--- config.mk ---
export PLATFORM = ihp-sg13g2
export DESIGN_NAME = button_event_gen
export DESIGN_NICKNAME = d
export VERILOG_FILES = /design/src/rtl/btn_pkg.sv /design/src/rtl/btn_debounce_ch.sv /design/src/rtl/button_event_gen.sv
export SDC_FILE = /design/constraint.sdc
export NUM_CORES = 1
export LEC_CHECK = 0
export ABC_AREA = 1
export BUFFER_PORTS_ARGS = -buffer_cell sg13g2_buf_2
export CORE_MARGIN = 25
export CORE_UTILIZATION = 60
export CTS_CLUSTER_SIZE = 5
export DETAILED_ROUTE_END_ITERATION = 8
export PLACE_DENSITY_LB_ADDON = 0.12
export REMOVE_ABC_BUFFERS = 1
export SLEW_MARGIN = 20
export SYNTH_ARGS = -nofsm -noshare
export SYNTH_HDL_FRONTEND = slang
export SYNTH_SLANG_ARGS = --single-unit
--- constraint.sdc ---
create_clock -name CLK -period 2.8 [get_ports CLK]
set_clock_uncertainty 0.15 [all_clocks]
set_input_delay 0.28 -clock CLK [delete_from_list [all_inputs] [get_ports CLK]]
set_output_delay 0.28 -clock CLK [all_outputs]
set_load 0.05 [all_outputs]
--- src/rtl/btn_pkg.sv ---
// btn_pkg: shared channel state encoding and counter sizing for the button event front end.
package btn_pkg;
   typedef enum logic [1:0] {REL, PRESS_PEND, HELD, REL_PEND} btn_state_e;
   function automatic int cnt_width(input int a, input int b, input int c);
      int m;
      m = a > b ? a : b;
      m = m > c ? m : c;
      return $clog2(m) + 1;
   endfunction
endpackage

--- src/rtl/btn_debounce_ch.sv ---
// btn_debounce_ch: one button channel (2-flop sync, polarity, debounce FSM, press pulse).
// Auto-repeat while held is built only when BTN_AUTO_REPEAT_EN is defined.
module btn_debounce_ch
   import btn_pkg::*;
#(
   parameter int DEBOUNCE_CYCLES = 250000,
   parameter bit ACTIVE_LOW      = 1'b1,
   parameter int REPEAT_DELAY    = 25000000,
   parameter int REPEAT_PERIOD   = 5000000
) (
   input  logic clk,
   input  logic rst,
   input  logic raw,
   output logic level,
   output logic pulse,
   output logic fire
);
   localparam int CW = cnt_width(DEBOUNCE_CYCLES, REPEAT_DELAY, REPEAT_PERIOD);
   localparam logic [CW-1:0] ONE = CW'(1);
   localparam logic [CW-1:0] DB_LAST = CW'(DEBOUNCE_CYCLES - 1);
   btn_state_e state, state_nxt;
   logic [CW-1:0] cnt, cnt_nxt;
   logic [1:0] sync;
   logic s;
   assign s = sync[1] ^ ACTIVE_LOW;
`ifdef BTN_AUTO_REPEAT_EN
   localparam logic [CW-1:0] RD_LAST = CW'(REPEAT_DELAY - 1);
   localparam logic [CW-1:0] RP_LAST = CW'(REPEAT_PERIOD - 1);
   logic rep, rep_nxt;
   always_ff @(posedge clk) rep <= rst ? 1'b0 : rep_nxt;
`endif
   always_comb begin
      state_nxt = state;
      cnt_nxt   = cnt;
      fire      = 1'b0;
`ifdef BTN_AUTO_REPEAT_EN
      rep_nxt   = (state == HELD) & rep;
`endif
      unique case (state)
         REL: begin
            if (s) begin
               state_nxt = PRESS_PEND;
               cnt_nxt   = ONE;
            end
         end
         PRESS_PEND: begin
            if (!s) begin
               state_nxt = REL;
               cnt_nxt   = '0;
            end else if (cnt == DB_LAST) begin
               state_nxt = HELD;
               cnt_nxt   = '0;
               fire      = 1'b1;
            end else cnt_nxt = cnt + ONE;
         end
         HELD: begin
            if (!s) begin
               state_nxt = REL_PEND;
               cnt_nxt   = ONE;
            end
`ifdef BTN_AUTO_REPEAT_EN
            else if (cnt == (rep ? RP_LAST : RD_LAST)) begin
               cnt_nxt = '0;
               rep_nxt = 1'b1;
               fire    = 1'b1;
            end else cnt_nxt = cnt + ONE;
`endif
         end
         REL_PEND: begin
            if (s) begin
               state_nxt = HELD;
               cnt_nxt   = '0;
            end else if (cnt == DB_LAST) begin
               state_nxt = REL;
               cnt_nxt   = '0;
            end else cnt_nxt = cnt + ONE;
         end
      endcase
   end
   always_ff @(posedge clk) begin
      if (rst) begin
         sync  <= {2{ACTIVE_LOW}};
         state <= REL;
         cnt   <= '0;
         level <= 1'b0;
         pulse <= 1'b0;
      end else begin
         sync  <= {sync[0], raw};
         state <= state_nxt;
         cnt   <= cnt_nxt;
         level <= (state_nxt == HELD) || (state_nxt == REL_PEND);
         pulse <= fire;
      end
   end
endmodule

--- src/rtl/button_event_gen.sv ---
// button_event_gen: debounced press events for NUM_BTN buttons plus a combined event flag.
// Define BTN_AUTO_REPEAT_EN to re-fire events while a button stays held.
module button_event_gen
   import btn_pkg::*;
#(
   parameter int NUM_BTN         = 12,
   parameter int DEBOUNCE_CYCLES = 250000,
   parameter bit ACTIVE_LOW      = 1'b1,
   parameter int REPEAT_DELAY    = 25000000,
   parameter int REPEAT_PERIOD   = 5000000
) (
   input  logic               CLK,
   input  logic               RST,
   input  logic [NUM_BTN-1:0] btn_raw,
   output logic [NUM_BTN-1:0] event_pulse,
   output logic [NUM_BTN-1:0] btn_level,
   output logic               event_any
);
   logic [NUM_BTN-1:0] fire;
   for (genvar i = 0; i < NUM_BTN; i++) begin : g_ch
      btn_debounce_ch #(
         .DEBOUNCE_CYCLES(DEBOUNCE_CYCLES),
         .ACTIVE_LOW     (ACTIVE_LOW),
         .REPEAT_DELAY   (REPEAT_DELAY),
         .REPEAT_PERIOD  (REPEAT_PERIOD)
      ) u_ch (
         .clk  (CLK),
         .rst  (RST),
         .raw  (btn_raw[i]),
         .level(btn_level[i]),
         .pulse(event_pulse[i]),
         .fire (fire[i])
      );
   end
   always_ff @(posedge CLK) event_any <= RST ? 1'b0 : |fire;
endmodule

==> results of run 1 <==
[metal layers]
| layer | share of wire, % | routed length, µm |
|---|---|---|
| Metal5 | 0 | 0 |
| Metal4 | 3.3 | 1999 |
| Metal3 | 40 | 24120 |
| Metal2 | 57 | 34610 |
[worst paths after layout]
check / to / cells past startpoint
setup / recovery: g_ch[0].u_ch.cnt[25] / 12
hold / removal: g_ch[6].u_ch.cnt[19] / 3
setup reg to reg: g_ch[0].u_ch.cnt[25] / 12
hold reg to reg: g_ch[1].u_ch.sync[1] / 1
[cell families after synthesis]
group                  count (synthesis)  synth area share (%)
AND/OR/NAND/NOR                     1223                 27.86
buffers and inverters                601                 10.36
AO/OA/AOI/OAI                        456                 12.27
flip-flops                           373                 48.95
XOR/XNOR                              14                0.5443
other                                  1               0.01944
[tightest hold or removal path, cell delays in order]
cell and delay (ps):
buf_2 130, buf_1 140, a21oi_1 40
[per-stage QoR]
stage / instance area (µm²) / total power, mW / util, % / hold WS (ps)
after CTS: 43950 / 14.48 / 71.95 / 48.67
final: 43950 / 14.43 / 71.95 / 78.20
after global placement: 39370 / 7.519 / 64.45 / 104.6
after floorplan: 38150 / 7.417 / - / 102.6
after global routing: 43950 / 14.75 / 71.95 / 67.32
after detailed placement: 39370 / 7.522 / 64.45 / 106.6
[sequential cells by signal, indices dropped and copies added, names as in the netlist]
| register | flops |
|---|---|
| g_ch.u_ch.pulse | 12 |
| event_any | 1 |
| g_ch.u_ch.sync | 24 |
| g_ch.u_ch.cnt | 312 |
| g_ch.u_ch.state | 24 |
[report_power, final]
| group | internal (mW) | total [mW] | switching (mW) |
|---|---|---|---|
| combinational | 0.0589 | 0.253 | 0.194 |
| sequential | 7.23 | 7.24 | 0.0134 |
| clock | 4.99 | 6.94 | 1.95 |
[what timing repair did]
action                                 in CTS  in global routing
setup buffers                               0                  0
endpoints found under the hold margin      12                  0
hold buffers                               12                  0
[cell usage after synthesis (all sizes together), types with 8 or more instances]
| cell type | count | area, µm² |
|---|---|---|
| dfrbpq | 373 | 18270 |
| nand3 | 143 | 1297 |
| a221oi | 68 | 987.0 |
| inv | 362 | 1980 |
| nor4 | 47 | 522.5 |
| a22oi | 36 | 390.5 |
| xnor2 | 12 | 174.2 |
| nor3 | 99 | 1058 |
| buf | 239 | 1887 |
| nand2b | 94 | 858.2 |
| nand3b | 8 | 101.6 |
| nor2 | 198 | 1488 |
| a21oi | 248 | 2250 |
| nand4 | 75 | 816.5 |
| and3 | 10 | 127.0 |
| nor2b | 20 | 196.0 |
| nand2 | 522 | 3868 |
| o21ai | 101 | 916.3 |
[final cells by class]
| cell class | count | area [µm²] | area share (%) |
|---|---|---|---|
| clock buffers | 97 | 4378 | 9.961 |
| multi-input cells | 1693 | 15190 | 34.55 |
| tie cells | 373 | 2707 | 6.159 |
| clock inverters | 1 | 7.258 | 0.01651 |
| repair buffers | 171 | 1421 | 3.232 |
| flip-flops and latches | 373 | 18270 | 41.57 |
| inverters | 362 | 1980 | 4.504 |
==> summary.txt, run 1 <==
Route
  – Via density per instance: 5.790
  – DR pass1 iterations: 5
  – Antenna viol nets, final: 0
  – DRC viols: 0
  – WL/cell: 19.78 µm
  – Starting DRT DRC Count: 1034
  – DR vias: 17775
  – Detailed Route WL: 60740 µm

Final layout
  – Commonest non-fill, non-tap cell in the layout: nand2_1
  – Post-route non-filler standard cell count: 3070
  – Number of inserted diodes: 0
  – Area Overhead vs Synth: 17.73%
  – Share of layout cells above drive strength 1: 6.710%
  – Final net count: 3080
  – Fillers: 2790
  – Commonest cells after routing, fill and taps aside: nand2_1 (500), dfrbpq_1 (373), tiehi (373), inv_1 (357), a21oi_1 (248)

Floorplan
  – Cell Rows: 65
  – Tapcells: 0
  – # IOs: 39
  – Core region area: 61090 µm²
  – Initial Util: 61.11%
  – Full die area: 89670 µm²
  – Chip width: 299.4 µm
  – Die height: 299.4 µm

Timing
  – Final Hold Viols: 0
  – Slew HR: 85.56%
  – Max-fanout violation count: 1
  – Setup TNS: 0 ps
  – RSZ-0062 raised after global routing: false
  – Final WS setup: 254.9 ps
  – Worst-margin pin slew: 362.0 ps
  – Final setup fails: 0
  – Fmax achieved: 392.9 MHz
  – Fin. max-slew vios: 0
  – Post-layout min period: 2545 ps
  – Tcrit/Tclk final: 90.90%

Hold path
  – Worst min path class: in2reg
  – Hold_sp: RST

GRT
  – Metal2 Use GR: 23.65%
  – Metal4 Use GR: 0.08614%
  – Global Route Usage Sum: 8.828%
  – First-pass GRT wire length: 99940 µm
  – Vias in the first global route: 17082
  – Initial antenna violation count: 0
  – Most used routing layer in global routing: Metal2
  – Largest net degree at the start of global routing: 17
  – GR Util Metal3: 12.72%
  – Global route total overflow: 0

Worst setup path
  – WP data arrival: 2670 ps
  – Most common cell on crit path: nand4_1
  – Required @ worst endpoint: 2920 ps
  – Critical path's top delay family: simple AND/OR/NAND/NOR gates
  – Critical Path Source: g_ch[0].u_ch.cnt[0]
  – Critical-path top delay cell: nand4_1
  – Startpoint type of the worst setup path: flip-flop
  – Worst path max stage delay: 310 ps
  – Reg2Reg Launch Point: g_ch[0].u_ch.cnt[0]
  – Bufs and invs on worst path: 0
  – Crit path max fanout: 5
  – R2r setup slk: 250 ps
  – Critical path capture point type: flip-flop
  – Crit Path Class: reg2reg
  – Critical path cell sequence: nand2_2 -> nor3_2 -> nand4_1 -> nor3_2 -> nand4_1 -> nor3_1 -> nand4_1 -> nor3_2 -> nand4_1 -> nand2_1 -> nand2_1 -> a21oi_1

Clock network
  – Clk root buf: buf_8
  – CTS tree: built
  – Clk Latency, worst-skew pair: 410 ps
  – Reg clk slew, reported paths: 20 ps
  – H-tree levels: 4
  – Resized cells post-CTS: 0
  – Max clock buf depth: 3
  – CTS buffer count: 92
  – Clk sinks: 373

Run
  – Max Cap Viol: 0

Yosys
  – Primary FF master, synth: dfrbpq_1
  – Synth unique cells: 35
  – Sequential share of the synthesized area: 48.95%
  – Mapped Area: 37330 µm²
  – Syn Area/Cell: 13.99 µm²
  – Ys Warns: 1
  – Synth Register Bits: 373
  – Syn Inst Count: 2668

Run status
  – Failing checks: max-fanout violations
  – Run status: complete, but fails checks

Place
  – Port Buffers: 38
  – Pre-CTS WS: 322.9 ps
  – Routability cong.: 0.4660
  – Dpl cells: 2960
  – Dpl hpwl: 44340 µm

Power and ir drop
  – Peak VDD IR: 0.01619 V
  – Lkg Pwr: 1314 nW
  – Power per Cell Area: 328.3 nW/µm²
Power figures use the tool's default switching activity.
==> run 2: changes to the inputs <==
--- a/config.mk
+++ b/config.mk
@@ -13,6 +13,7 @@
 export DETAILED_ROUTE_END_ITERATION = 8
 export PLACE_DENSITY_LB_ADDON = 0.12
 export REMOVE_ABC_BUFFERS = 1
+export SETUP_SLACK_MARGIN = 0.4
 export SLEW_MARGIN = 20
 export SYNTH_ARGS = -nofsm -noshare
 export SYNTH_HDL_FRONTEND = slang
==> run 2 against run 1 <==
The run still ends with max-fanout violations unresolved. Register-to-register slack lost 40 ps. Final area grew 3.1%. Clock power is essentially flat. First-iteration DRC count grew 14%. Flip-flop and latch count is the same. Power is essentially flat. Worst hold slack lost 1.9 ps. Combinational power is essentially flat. Cell count grew 5.3%. Fmax shrank 1.5%. Die area is the same. Largest cell class unchanged. Largest power group unchanged. Highest routed layer is now Metal5.
==> summary.txt, run 2 (synthesis gave the netlist of run 1 again) <==
Clock network
  – Max clock buf depth: 3
  – CTS buffer count: 92
  – Reg clk slew, reported paths: 20 ps
  – Clk Latency, worst-skew pair: 410 ps
  – Clk sinks: 373
  – H-tree levels: 4
  – Clk root buf: buf_8
  – CTS tree: built

Worst setup path
  – Most common cell on crit path: buf_1
  – WP data arrival: 2700 ps
  – Bufs and invs on worst path: 19
  – Crit path max fanout: 5
  – Critical path capture point type: flip-flop
  – Critical-path top delay cell: nand3_1
  – Critical path cell sequence: nand3_1 -> nor2b_2 -> nand3_1 -> buf_1 -> buf_1 -> buf_1 -> buf_1 -> buf_1 -> buf_1 -> buf_1 -> buf_1 -> buf_1 -> buf_1 -> buf_1 -> buf_1 -> buf_1 -> buf_1 -> buf_1 -> buf_1 -> buf_1 -> buf_1 -> buf_1 -> o21ai_1 -> a221oi_1
  – Startpoint type of the worst setup path: flip-flop
  – Worst path max stage delay: 210 ps
  – Crit Path Class: reg2reg
  – Required @ worst endpoint: 2910 ps
  – Critical path's top delay family: buffers and inverters

Route
  – Via density per instance: 5.782
  – DR pass1 iterations: 5
  – DR vias: 18692
  – Wl on Metal2: 35920 µm
  – Starting DRT DRC Count: 1180
  – DRC viols: 0
  – Detailed Route WL: 64290 µm
  – WL/cell: 19.88 µm
  – WL Metal3: 24980 µm
  – Antenna viol nets, final: 0
  – Metal4 WL post-DR: 3373 µm

Timing
  – Fin. max-slew vios: 0
  – Max-fanout violation count: 1
  – RSZ-0062 raised after global routing: true
  – Fmax achieved: 387.1 MHz
  – Final WS setup: 216.5 ps
  – Setup TNS: 0 ps
  – Final Hold Viols: 0
  – Final setup fails: 0
  – Post-layout min period: 2583 ps
  – Worst-margin pin slew: 365.8 ps
  – Slew HR: 85.41%
  – Tcrit/Tclk final: 92.27%

GRT
  – Initial antenna violation count: 0
  – First-pass GRT wire length: 100100 µm
  – Largest net degree at the start of global routing: 17
  – Vias in the first global route: 17107
  – Global Route Usage Sum: 8.839%
  – Global route total overflow: 0

Floorplan
  – Initial Util: 61.11%
  – Full die area: 89670 µm²
  – Die height: 299.4 µm
  – # IOs: 39
  – Cell Rows: 65
  – Tapcells: 0
  – Core region area: 61090 µm²
  – Chip width: 299.4 µm

Final layout
  – Largest register FFs: 312
  – Final net count: 3243
  – Commonest non-fill, non-tap cell in the layout: nand2_1
  – Commonest cells after routing, fill and taps aside: nand2_1 (498), tiehi (373), dfrbpq_1 (366), inv_1 (355), buf_1 (267)
  – Share of layout cells above drive strength 1: 7.702%
  – Regs by FF count: g_ch.u_ch.cnt (312), g_ch.u_ch.state (24), g_ch.u_ch.sync (24)
  – Final Util: 74.14%
  – Largest Register: g_ch.u_ch.cnt
  – Number of inserted diodes: 0
  – Area Overhead vs Synth: 21.32%
  – Post-route non-filler standard cell count: 3233

Hold path
  – Worst min path class: in2reg

Place
  – Dpl hpwl: 44340 µm
  – Port Buffers: 38
  – Routability cong.: 0.4660
  – Pre-CTS WS: 322.9 ps
  – Dpl cells: 2960

Power and ir drop
  – Peak VDD IR: 0.01195 V
  – Lkg Pwr: 1249 nW
  – Power per Cell Area: 318.9 nW/µm²

Run status
  – Failing checks: max-fanout violations
  – Run status: complete, but fails checks

Run
  – Max Cap Viol: 0
## run 2: cell types whose count changed in the layout (fill, tap and decap cells not counted), moves of 7 or more
cell	delta
buf_1	+147
buf_2	+15
dfrbpq_1	-7
nor3_1	-12
dfrbpq_2	+7
nor3_2	+12
## run 2: final cells by class
| cell class | count | area, µm² |
|---|---|---|
| tie cells | 373 | 2707 |
| clock buffers | 97 | 4378 |
| flip-flops and latches | 373 | 18290 |
| repair buffers | 334 | 2638 |
| fillers | 2706 | 15800 |
| multi-input cells | 1693 | 15290 |
| clock inverters | 1 | 7.258 |
| inverters | 362 | 1983 |
## run 2: timing repair
action / CTS / global route
pin swaps: 2 / 61
gates resized for setup: 2 / 26
gates cloned: 0 / 0
endpoints found under the setup margin: 4 / 74
hold buffers: 12 / 0
endpoints found under the hold margin: 12 / 0
setup buffers: 2 / 161
## run 2: report_power, final
part           switching (mW)  internal, mW  total (mW)
Sequential             0.0134          7.23        7.24
Combinational           0.196        0.0594       0.255
Clock                    1.96          4.99        6.94
## run 2: worst reg2reg max path: stages, from the launching register on
cell and delay (ps):
dfrbpq_2 200, nand3_1 150, nor2b_2 110, nand3_1 210, buf_1 140, buf_1 80, buf_1 70, buf_1 60
buf_1 70, buf_1 70, buf_1 70, buf_1 70, buf_1 70, buf_1 70, buf_1 60, buf_1 70
buf_1 80, buf_1 80, buf_1 80, buf_1 70, buf_1 60, buf_1 70, buf_1 80, o21ai_1 120
a221oi_1 110
## run 2: worst paths after layout
kind                             start                    to  slack (ps)  cells after the start
setup / recovery   g_ch[5].u_ch.cnt[0]   g_ch[5].u_ch.cnt[6]         220                     24
hold / removal                     RST  g_ch[6].u_ch.cnt[19]          80                      3
setup reg to reg   g_ch[5].u_ch.cnt[0]   g_ch[5].u_ch.cnt[6]         220                     24
hold reg to reg   g_ch[1].u_ch.sync[0]  g_ch[1].u_ch.sync[1]         110                      1
## run 2: stage by stage
step	power, mW	cell area, µm²	hold slack [ps]
3_3_place_gp	7.519	39370	104.6
6_report	14.44	45290	76.29
4_1_cts	14.48	43980	48.67
2_1_floorplan	7.417	38150	102.6
3_5_place_dp	7.522	39370	106.6
5_1_grt	14.76	45290	65.69
## run 2: routing by layer
layer   vias up  part of all wire, %  global-route usage [%]
Metal1     9773                    -                       -
Metal2     8285                   56                   23.68
Metal3      628                   39                   12.74
Metal4        6                  5.2                 0.08614
Metal5        -                0.033                       0
